## src/rtl/csr_bus_arbiter.sv

```systemverilog
// csr_bus_arbiter: round-robin arbitration of two CSR requesters onto one shared CSR port
module csr_bus_arbiter #(
  parameter int CSR_ADDR_WIDTH = 8,
  parameter int CSR_DATA_WIDTH = 32,
  parameter logic [CSR_ADDR_WIDTH-1:0] ADDR_LO = 8'h50,
  parameter logic [CSR_ADDR_WIDTH-1:0] ADDR_HI = 8'h54
) (
  input  logic                      clk,
  input  logic                      rst,
  input  logic                      p0_req_valid,
  output logic                      p0_req_ready,
  input  logic                      p0_req_we,
  input  logic [CSR_ADDR_WIDTH-1:0] p0_req_addr,
  input  logic [CSR_DATA_WIDTH-1:0] p0_req_wdata,
  output logic                      p0_rsp_valid,
  input  logic                      p0_rsp_ready,
  output logic [CSR_DATA_WIDTH-1:0] p0_rsp_rdata,
  output logic                      p0_rsp_err,
  input  logic                      p1_req_valid,
  output logic                      p1_req_ready,
  input  logic                      p1_req_we,
  input  logic [CSR_ADDR_WIDTH-1:0] p1_req_addr,
  input  logic [CSR_DATA_WIDTH-1:0] p1_req_wdata,
  output logic                      p1_rsp_valid,
  input  logic                      p1_rsp_ready,
  output logic [CSR_DATA_WIDTH-1:0] p1_rsp_rdata,
  output logic                      p1_rsp_err,
  output logic [CSR_ADDR_WIDTH-1:0] csr_addr,
  output logic                      csr_wen,
  output logic                      csr_ren,
  output logic [CSR_DATA_WIDTH-1:0] csr_wdata,
  input  logic [CSR_DATA_WIDTH-1:0] csr_rdata
);
  typedef enum logic [1:0] {IDLE, ISSUE, RESP} state_t;
  state_t state, state_nx;
  logic ptr, id, we, err, win, grant, legal, done;
  logic [CSR_DATA_WIDTH-1:0] rdata;
  assign win = (p0_req_valid && p1_req_valid) ? ptr : p1_req_valid;
  assign grant = (state == IDLE) && (p0_req_valid || p1_req_valid) && !rst;
  assign legal = (csr_addr >= ADDR_LO) && (csr_addr <= ADDR_HI);
  assign done = (state == RESP) && (id ? p1_rsp_ready : p0_rsp_ready);
  always_comb begin
    state_nx = (state == IDLE) ? (grant ? ISSUE : IDLE) : (state == ISSUE) ? RESP : (done ? IDLE : RESP);
  end
  always_ff @(posedge clk) begin
    if (rst) begin
      state <= IDLE;
      ptr <= 1'b0;
      id <= 1'b0;
      we <= 1'b0;
      err <= 1'b0;
      rdata <= '0;
      csr_addr <= '0;
      csr_wdata <= '0;
    end else begin
      state <= state_nx;
      if (grant) begin
        id <= win;
        we <= win ? p1_req_we : p0_req_we;
        csr_addr <= win ? p1_req_addr : p0_req_addr;
        csr_wdata <= win ? p1_req_wdata : p0_req_wdata;
      end
      if (state == ISSUE) begin
        rdata <= csr_ren ? csr_rdata : '0;
        err <= !legal;
      end
      if (done) ptr <= !id;
    end
  end
  assign p0_req_ready = grant && !win;
  assign p1_req_ready = grant && win;
  assign csr_wen = (state == ISSUE) && legal && we;
  assign csr_ren = (state == ISSUE) && legal && !we;
  assign p0_rsp_valid = (state == RESP) && !id;
  assign p1_rsp_valid = (state == RESP) && id;
  assign p0_rsp_rdata = p0_rsp_valid ? rdata : '0;
  assign p1_rsp_rdata = p1_rsp_valid ? rdata : '0;
  assign p0_rsp_err = p0_rsp_valid && err;
  assign p1_rsp_err = p1_rsp_valid && err;
endmodule
```

## config.mk

```make
export PLATFORM = ihp-sg13g2
export DESIGN_NAME = csr_bus_arbiter
export DESIGN_NICKNAME = d
export VERILOG_FILES = /design/src/rtl/csr_bus_arbiter.sv
export SDC_FILE = /design/constraint.sdc
export NUM_CORES = 1
export LEC_CHECK = 0
export BUFFER_PORTS_ARGS = -buffer_cell sg13g2_buf_4
export CAP_MARGIN = 10
export CELL_PAD_IN_SITES_DETAIL_PLACEMENT = 1
export CELL_PAD_IN_SITES_GLOBAL_PLACEMENT = 1
export CORE_ASPECT_RATIO = 1.4
export CORE_MARGIN = 25
export CORE_UTILIZATION = 35
export CTS_BUF_LIST = sg13g2_buf_4 sg13g2_buf_8
export DETAILED_ROUTE_END_ITERATION = 6
export GPL_TIMING_DRIVEN = 0
export MAX_ROUTING_LAYER = Metal4
export PLACE_DENSITY_LB_ADDON = 0.2
export SLEW_MARGIN = 20
export SYNTH_ARGS = -nofsm -noshare
export SYNTH_HDL_FRONTEND = slang
export SYNTH_SLANG_ARGS = --single-unit
```

## constraint.sdc

```tcl
create_clock -name clk -period 1.28 [get_ports clk]
set_input_delay 0.192 -clock clk [delete_from_list [all_inputs] [get_ports clk]]
set_output_delay 0.192 -clock clk [all_outputs]
set_load 0.005 [all_outputs]
```

==> run_results.csv, run 1 <==
group,metric,value,unit
outcome,status,"finished, violations left",
outcome,violations,"fanout limit, setup timing",
power,power_density,477.2,nW/um^2
timing,tns,-201.3,ps
floorplanning,die_y,214.5,um
synth,ys_types,22,
placement,dp_cells,726,
worst_setup_path,crit_arrival,1130,ps
synth,synthTopCellsByArea,"dfrbpq_1 57%, and2_1 13%, nand2_1 9.1%",
synth,yosys_warnings,1,
cts,insertion_delay,230,ps
synth,synth-seq-cells,78,
global_routing,grt_max_degree,17,
cts,cts-root-buf,"buf_8",
cts,clk_pin_slew,30,ps
synth,yosys.area.top_type,"dfrbpq_1",
power,p_leak,0.4665,uW
synth,yosysSeqAreaShare,0.5652,
drt,firstDrtPassIters,4,
drt,wl_metal3,10110,um
power,p_comb_frac,0.130,
placement,hpwl,19660,um
timing,grt_setup_unrepaired,"yes",
drt,drc,0,
cts,htreeDepth,4,
final_layout,area_growth_syn_to_layout,83.31,%
floorplanning,tapCellCount,0,
final_layout,antenna_cells,0,
timing,slew_viol_final,0,
worst_setup_path,crit_fanout,8,
floorplanning,die_w,167.5,um
synth,dominantRegCellSynth,"dfrbpq_1",
drt,drtAntennaViolNets,0,
drt,via_per_inst,4.942,
global_routing,overflow,0,
cts,postCtsHoldBufs,0,
final_layout,final_cells,776,
drt,wl_metal2,14640,um
worst_setup_path,cpPeakStageDelay,200,ps
drt,routedWlPerCell,32.15,um
power,power_frac_seq,0.598,
timing,slew_headroom,0.9227,
timing,fin_skew,6.538,ps
drt,route.metal4.wl,204,um
cts,cts-buffers-inserted,17,
final_layout,drive_gt1_frac,0.4059,
drt,wirelength,24950,um
timing,min_period_over_period,1.035,
power,clkPwrFrac,0.272,
placement,gp_congestion,0.7675,
worst_setup_path,path_class,"flip-flop to output pin",
hold_path,hold_class,"input port to flip-flop",
global_routing,grt_pass1_wl,34680,um
global_routing,track_usage,0.1251,
power,vdd_drop_max,22.76,mV
synth,syn_inst,395,
worst_setup_path,cp_cell_sequence,"nor2b_2 > nor2b_2 > buf_8 > buf_16 > buf_16 > and2_1 > buf_4",
floorplanning,coreArea,18960,um^2
global_routing,grt_pass1_vias,4274,
drt,drtIter0Drc,160,
cts,cts_buffer_depth,2,
timing,postLayoutSetupSlackWorst,-44.84,ps
power,power.switching,999.1,uW
timing,drv_fanout,1,
timing,worst_slew_pin_slew,193.8,ps
power,swShare,0.1689,
floorplanning,row_count,43,
timing,setup_viol,23,
worst_setup_path,rr_startpoint,"state[1]$_SDFF_PP0_",
final_layout,fin_util,0.6538,
timing,min_period,1325,ps
worst_setup_path,endpoint_kind,"output pin",
worst_setup_path,crit_slowest_cell,"dfrbpq_2",
floorplanning,dieArea,35920,um^2
timing,hold_violations,0,
synth,yosys.area.top_type_share,0.5652,
final_layout,fin_nets,896,
synth,synth.avg_cell_area,17.12,um^2
power,p_int,4915,uW
timing,timing.fmax,0.7548,GHz
final_layout,final_cell_mix,"206 x buf_4, 89 x and2_1, 85 x nand2_1",
drt,vias,3835,
worst_setup_path,startpoint_type,"flip-flop",
cts,clock-sinks,78,
final_layout,layout.cells.most_common,"buf_4",
run,cap_viol_max_count,0,
cts,cts_tree,"built",
worst_setup_path,critical_path_required,1090,ps
floorplanning,ioPinCount,232,
hold_path,worstHoldStart,"csr_rdata[22]",
floorplanning,start_util,0.3567,
synth,syn-cell-area,6762,um^2
global_routing,antenna_found_initial,0,
placement,io_buffer_count,230,
worst_setup_path,critPathLaunch,"state[1]$_SDFF_PP0_",
synth_stat cells (all sizes together) (2+ instances only):
library cell / instances
nor2: 6
nand2b: 2
inv: 2
nand2: 85
a21oi: 3
o21ai: 2
dfrbpq: 78
and3: 2
a21o: 34
nor2b: 3
buf: 29
a22oi: 41
nor3: 3
and2: 100
cell families (layout without fill, tap and decap cells):
group | after synthesis | after routing | share of synthesized area
compound gates | 80 | 80 | 0.1364
buf+inv | 31 | 335 | 0.04267
flops | 78 | 78 | 0.5652
other cells | 1 | 78 | 0.001073
simple gates | 205 | 205 | 0.2547
stage by stage:
stage          instance area (um^2)  worst slack, ps  power, uW  hold WS (ps)
2_1_floorplan                  7321            170.7       3731         273.6
3_3_place_gp                  10660           -53.07       4155         278.2
3_5_place_dp                  10830           -242.4       4200         280.6
4_1_cts                       11780           -38.41       5899         134.6
5_1_grt                       12400           -141.2       6118         121.1
6_report                      12400           -44.84       5915         150.9
routing by layer:
metal   vias up  track usage  part of all wire
Metal5        -            -                 0
Metal2     1748       0.2355              0.59
Metal4        0     0.001774            0.0082
Metal3       26       0.1350              0.41
Metal1     2061            -                 -
power by group through the flow:
stage | Combinational [uW] | Sequential [uW] | Clock (uW)
floorplan | 180 | 3550 | 0
global placement | 597 | 3560 | 0
detailed placement | 634 | 3570 | 0
CTS | 705 | 3540 | 1660
global route | 831 | 3550 | 1740
finish | 767 | 3540 | 1610
critical path: cells and delay by family, from the launching register on:
family	cells	cell delay, ps
buffers and inverters	4	370
DFF	1	200
and+or+nand+nor	3	340
registers in the layout, indices dropped and copies added (netlist names):
signal	flops
we	1
rdata	32
ptr	1
state	2
err	1
id	1
csr_addr	8
csr_wdata	32
final timing paths:
path	to	slack, ps	cells after the start
worst min-delay path	rdata[22]$_SDFFE_PP0P_	150	2
worst max-delay path	p0_rsp_rdata[11]	-40	7
worst min register to register	csr_wdata[21]$_SDFFE_PP0P_	290	2
worst max register to register	state[0]$_SDFF_PP0_	10	14
final cells by class:
type | instances | area (um^2)
sequential | 78 | 3827
tie | 78 | 566.1
clock buffer | 17 | 401.0
multi-input combinational | 285 | 2703
timing repair buffer | 286 | 4369
fill | 1192 | 6563
clock inverter | 2 | 10.89
buffer | 28 | 508.0
inverter | 2 | 10.89
repair_timing:
item	in CTS	in global routing
setup buffers	14	19
pin swaps	4	12
resized for setup	60	61
setup endpoints to repair	105	121
(Power assumes the default switching activity.)
==> run 2, diff against run 1 <==
- RECOVER_POWER: unset -> 25
==> run_results.csv, run 2 (synthesized netlist as in run 1, its figures left out) <==
group,metric,value,unit
floorplanning,start_util,0.3567,
final_layout,drive_gt1_frac,0.3750,
global_routing,grt_pass1_vias,4274,
power,power_frac_seq,0.599,
worst_setup_path,crit_slowest_cell,"dfrbpq_2",
cts,postCtsHoldBufs,0,
timing,drv_fanout,1,
timing,postLayoutSetupSlackWorst,-45.90,ps
worst_setup_path,cpPeakStageDelay,200,ps
floorplanning,row_count,43,
floorplanning,die_y,214.5,um
placement,gp_congestion,0.7675,
final_layout,layout.cells.most_common,"buf_4",
outcome,status,"finished, violations left",
global_routing,grt_max_degree,17,
worst_setup_path,crit_arrival,1130,ps
drt,routedWlPerCell,32.25,um
drt,wirelength,25030,um
global_routing,grt_pass1_wl,34680,um
worst_setup_path,path_buf_inv,4,
global_routing,overflow,0,
power,swShare,0.1689,
cts,cts_tree,"built",
cts,insertion_delay,230,ps
cts,cts_buffer_depth,2,
hold_path,hold_class,"input port to flip-flop",
power,power_density,476.3,nW/um^2
timing,worst_slew_pin_slew,194.6,ps
power,p_comb_frac,0.128,
final_layout,fin_nets,896,
final_layout,top_regs,"csr_wdata x32, rdata x32, csr_addr x8",
final_layout,final_cell_mix,"183 x buf_4, 89 x and2_1, 85 x nand2_1",
timing,hold_violations,0,
power,power.switching,996.1,uW
worst_setup_path,cpLargestDelayFamily,"buffers and inverters",
worst_setup_path,crit_fanout,8,
timing,fin_skew,7.215,ps
floorplanning,coreArea,18960,um^2
timing,hold_ws,150.4,ps
timing,min_period_over_period,1.036,
timing,setup_viol,25,
floorplanning,die_w,167.5,um
power,p_int,4900,uW
worst_setup_path,path_class,"flip-flop to output pin",
drt,via_per_inst,5.005,
timing,slew_viol_final,0,
cts,htreeDepth,4,
final_layout,area_growth_syn_to_layout,83.07,%
drt,drtAntennaViolNets,0,
global_routing,grtUsagemetal4,0.001774,
worst_setup_path,cp_cell_sequence,"nor2b_2 > nor2b_2 > buf_8 > buf_16 > buf_16 > and2_1 > buf_4",
cts,cts-root-buf,"buf_8",
drt,firstDrtPassIters,4,
cts,cts-buffers-inserted,17,
floorplanning,ioPinCount,232,
power,p_leak,0.4635,uW
run,cap_viol_max_count,0,
timing,timing.fmax,0.7542,GHz
global_routing,grt.metal2_usage,0.2355,
final_layout,antenna_cells,0,
worst_setup_path,critical_path_required,1090,ps
global_routing,grt_most_used_layer,"Metal2",
global_routing,track_usage,0.1251,
global_routing,antenna_found_initial,0,
timing,slew_headroom,0.9224,
cts,clock-sinks,78,
drt,drc,0,
placement,hpwl,19660,um
power,clkPwrFrac,0.273,
outcome,violations,"fanout limit, setup timing",
global_routing,metal3_usage,0.1350,
timing,grt_setup_unrepaired,"yes",
power,vdd_drop_max,22.77,mV
floorplanning,dieArea,35920,um^2
timing,min_period,1326,ps
worst_setup_path,endpoint_kind,"output pin",
floorplanning,tapCellCount,0,
drt,vias,3884,
drt,drtIter0Drc,159,
placement,io_buffer_count,230,
cts,clk_pin_slew,30,ps
timing,tns,-220.6,ps
worst_setup_path,startpoint_type,"flip-flop",
## run 2: power by group through the flow
stage / combinational (uW) / clock (uW) / sequential [uW]
after floorplan: 180 / 0 / 3550
after global placement: 597 / 0 / 3560
after detailed placement: 634 / 0 / 3570
after CTS: 705 / 1660 / 3540
after global routing: 818 / 1740 / 3540
final: 754 / 1610 / 3530
## run 2: through the flow
| step | util | std cells | area (um^2) | worst slack [ps] | total power [uW] |
|---|---|---|---|---|---|
| floorplan | - | 472 | 7321 | 170.7 | 3731 |
| global placement | 0.5623 | 702 | 10660 | -53.07 | 4155 |
| detailed placement | 0.5714 | 726 | 10830 | -242.4 | 4200 |
| CTS | 0.6214 | 757 | 11780 | -38.41 | 5899 |
| global route | 0.6530 | 776 | 12380 | -141.2 | 6099 |
| finish | 0.6530 | 776 | 12380 | -45.90 | 5897 |
## run 2: repair_timing
| item | CTS | global route |
|---|---|---|
| pin swaps | 4 | 12 |
| endpoints found under the hold margin | 0 | 0 |
| setup buffers | 14 | 19 |
| resized for setup | 60 | 61 |
| setup endpoints to repair | 105 | 121 |
## run 2: path summary, 6_finish.rpt
path	startpoint	to	slack, ps	cells after the start
max	state[1]$_SDFF_PP0_	p0_rsp_rdata[11]	-50	7
min	csr_rdata[22]	rdata[22]$_SDFFE_PP0P_	150	2
max reg2reg	state[1]$_SDFF_PP0_	state[0]$_SDFF_PP0_	10	14
min reg2reg	csr_wdata[17]$_SDFFE_PP0P_	csr_wdata[17]$_SDFFE_PP0P_	280	2
## run 2: worst reg2reg max path: stages, from the launching register on
cell      delay (ps)
dfrbpq_2         190
buf_8             80
nor3_2           130
buf_1            100
buf_1             60
buf_1             80
buf_1             80
buf_1             70
buf_1             60
buf_1             60
buf_1             60
buf_1             60
buf_1             60
nand2_1           50
inv_1             30
## run 2: per-layer routing
layer	routed length (um)	share of wire
Metal2	14570	0.58
Metal3	10160	0.41
Metal4	292	0.012
Metal5	0	0
## run 2: area by class of cell
type	instances	area [um^2]
clock inverter	2	10.89
fill	1193	6579
buffer	28	508.0
clock buffer	17	401.0
multi-input combinational	285	2703
timing repair buffer	286	4355
inverter	2	10.89
sequential	78	3825
tie	78	566.1
==> run 3, diff against run 2 <==
- PLACE_DENSITY_LB_ADDON: 0.2 -> 0.08
- SKIP_CTS_REPAIR_TIMING: unset -> 1
==> run_results.csv, run 3 (synthesized netlist as in run 1, its figures left out) <==
group,metric,value,unit
floorplanning,start_util,0.3567,
placement,io_buffer_count,230,
floorplanning,coreArea,18960,um^2
worst_setup_path,reg2regPathDepth,8,
global_routing,overflow,0,
timing,fin_skew,2.594,ps
floorplanning,row_count,43,
drt,drc,0,
timing,min_period,1323,ps
drt,firstDrtPassIters,4,
drt,wl_metal2,13500,um
hold_path,worstHoldStart,"csr_rdata[23]",
timing,postLayoutSetupSlackWorst,-42.65,ps
final_layout,final_area,12170,um^2
worst_setup_path,crit_arrival,1130,ps
timing,slew_headroom,0.9118,
final_layout,layout.cells.most_common,"buf_4",
power,p_comb_frac,0.120,
run,cap_viol_max_count,0,
worst_setup_path,path_class,"flip-flop to output pin",
timing,timing.fmax,0.7561,GHz
worst_setup_path,timing.rr.end,"rdata[3]$_SDFFE_PP0P_",
drt,wl_metal3,9723,um
cts,htreeDepth,4,
cts,cts-root-buf,"buf_8",
timing,slew_viol_final,0,
hold_path,hold_end,"rdata[23]$_SDFFE_PP0P_",
drt,wirelength,23550,um
floorplanning,tapCellCount,0,
drt,drtIter0Drc,132,
drt,vias,3817,
power,vdd_drop_max,8.648,mV
cts,clk_pin_slew,30,ps
placement,dpl_cell_area,10830,um^2
final_layout,top_regs,"csr_wdata x32, rdata x32, csr_addr x8",
power,swShare,0.1656,
floorplanning,die_w,167.5,um
power,power_frac_seq,0.605,
drt,drtAntennaViolNets,0,
final_layout,area_growth_syn_to_layout,79.98,%
worst_setup_path,startpoint_type,"flip-flop",
power,clkPwrFrac,0.275,
cts,insertion_delay,230,ps
power,p_leak,0.4690,uW
power,p_int,4872,uW
drt,routedWlPerCell,30.82,um
worst_setup_path,endpoint_kind,"output pin",
final_layout,fillerInstances,1219,
worst_setup_path,critical_path_required,1090,ps
final_layout,final_cell_mix,"195 x buf_4, 92 x and2_1, 85 x nand2_1",
power,power_density,479.8,nW/um^2
outcome,status,"finished, violations left",
cts,cts-buffers-inserted,17,
placement,hpwl,19540,um
timing,hold_violations,0,
worst_setup_path,rr_startpoint,"state[0]$_SDFF_PP0_",
cts,cts_buffer_depth,2,
final_layout,drive_gt1_frac,0.3704,
timing,drv_fanout,1,
worst_setup_path,rrSetupSlack,40,ps
cts,clock-sinks,78,
outcome,violations,"fanout limit, setup timing",
global_routing,grt_pass1_wl,32540,um
global_routing,antenna_found_initial,0,
hold_path,hold_class,"input port to flip-flop",
timing,min_period_over_period,1.033,
final_layout,fin_nets,884,
timing,setup_viol,53,
drt,via_per_inst,4.996,
floorplanning,die_y,214.5,um
timing,grt_setup_unrepaired,"yes",
final_layout,antenna_cells,0,
drt,route.metal4.wl,325,um
hold_path,min_path_cells,2,
cts,cts_tree,"built",
global_routing,grt_max_degree,17,
global_routing,grt_pass1_vias,4104,
drt,top_layer,"Metal4",
floorplanning,ioPinCount,232,
final_layout,fin_util,0.6420,
global_routing,track_usage,0.1182,
worst_setup_path,crit_fanout,8,
timing,worst_slew_pin_slew,221.2,ps
power,power.switching,967.0,uW
placement,gp_congestion,0.7484,
floorplanning,dieArea,35920,um^2
==> run 3: cell count changes in the layout (fill, tap and decap cells not counted), sizes merged <==
cell / previous run / this run
buf: 310 / 299
dlygate4sd2: 21 / 20
==> run 3: layout make-up <==
| class | count | area [um^2] | share of cell area |
|---|---|---|---|
| Multi-Input combinational cell | 285 | 2689 | 0.2209 |
| Inverter | 2 | 10.89 | 0.0008945 |
| Clock inverter | 2 | 10.89 | 0.0008945 |
| Tie cell | 78 | 566.1 | 0.04651 |
| Clock buffer | 17 | 401.0 | 0.03295 |
| Buffer | 27 | 431.8 | 0.03548 |
| Sequential cell | 78 | 3827 | 0.3144 |
| Timing Repair Buffer | 275 | 4235 | 0.3479 |
==> run 3: through the flow <==
stage / hold WS (ps) / setup WS, ps / std cells / power [uW] / TNS [ps]
2_1_floorplan: 273.6 / 170.7 / 472 / 3731 / 0
3_3_place_gp: 278.2 / -28.87 / 702 / 4152 / -804.1
3_5_place_dp: 280.6 / -270.2 / 726 / 4197 / -15230
4_1_cts: 131.6 / -399.3 / 745 / 5821 / -27550
5_1_grt: 118.6 / -136.3 / 764 / 6062 / -7376
6_report: 147.5 / -42.65 / 764 / 5839 / -1261
==> run 3: how the worst max path moves through the flow <==
stage,endpoint,start,cells past startpoint
after floorplan,rdata[10]$_SDFFE_PP0P_,state[0]$_SDFF_PP0_,5
after global placement,rdata[5]$_SDFFE_PP0P_,csr_addr[0]$_SDFFE_PP0P_,5
after detailed placement,rdata[3]$_SDFFE_PP0P_,csr_addr[0]$_SDFFE_PP0P_,6
after CTS,p0_rsp_rdata[17],state[1]$_SDFF_PP0_,7
after global routing,p0_rsp_rdata[7],state[1]$_SDFF_PP0_,7
final,p0_rsp_rdata[29],state[1]$_SDFF_PP0_,7
==> run 3: critical path: stages, from the launching register on <==
cell and delay (ps):
dfrbpq_2 210, nor2b_2 120, nor2b_2 130, buf_8 100
buf_8 80, buf_8 70, and2_1 90, buf_4 90
==> run 3: power by group through the flow <==
stage	clock network (uW)	logic (uW)	registers, uW
CTS	1650	635	3530
global placement	0	594	3560
floorplan	0	180	3550
finish	1610	702	3530
detailed placement	0	633	3560
global route	1750	767	3540
==> run 3: routing by layer <==
metal / global-route usage / vias to the layer above
Metal1: - / 2043
Metal2: 0.2243 / 1744
Metal3: 0.1256 / 30
Metal4: 0.002408 / 0
Metal5: - / -
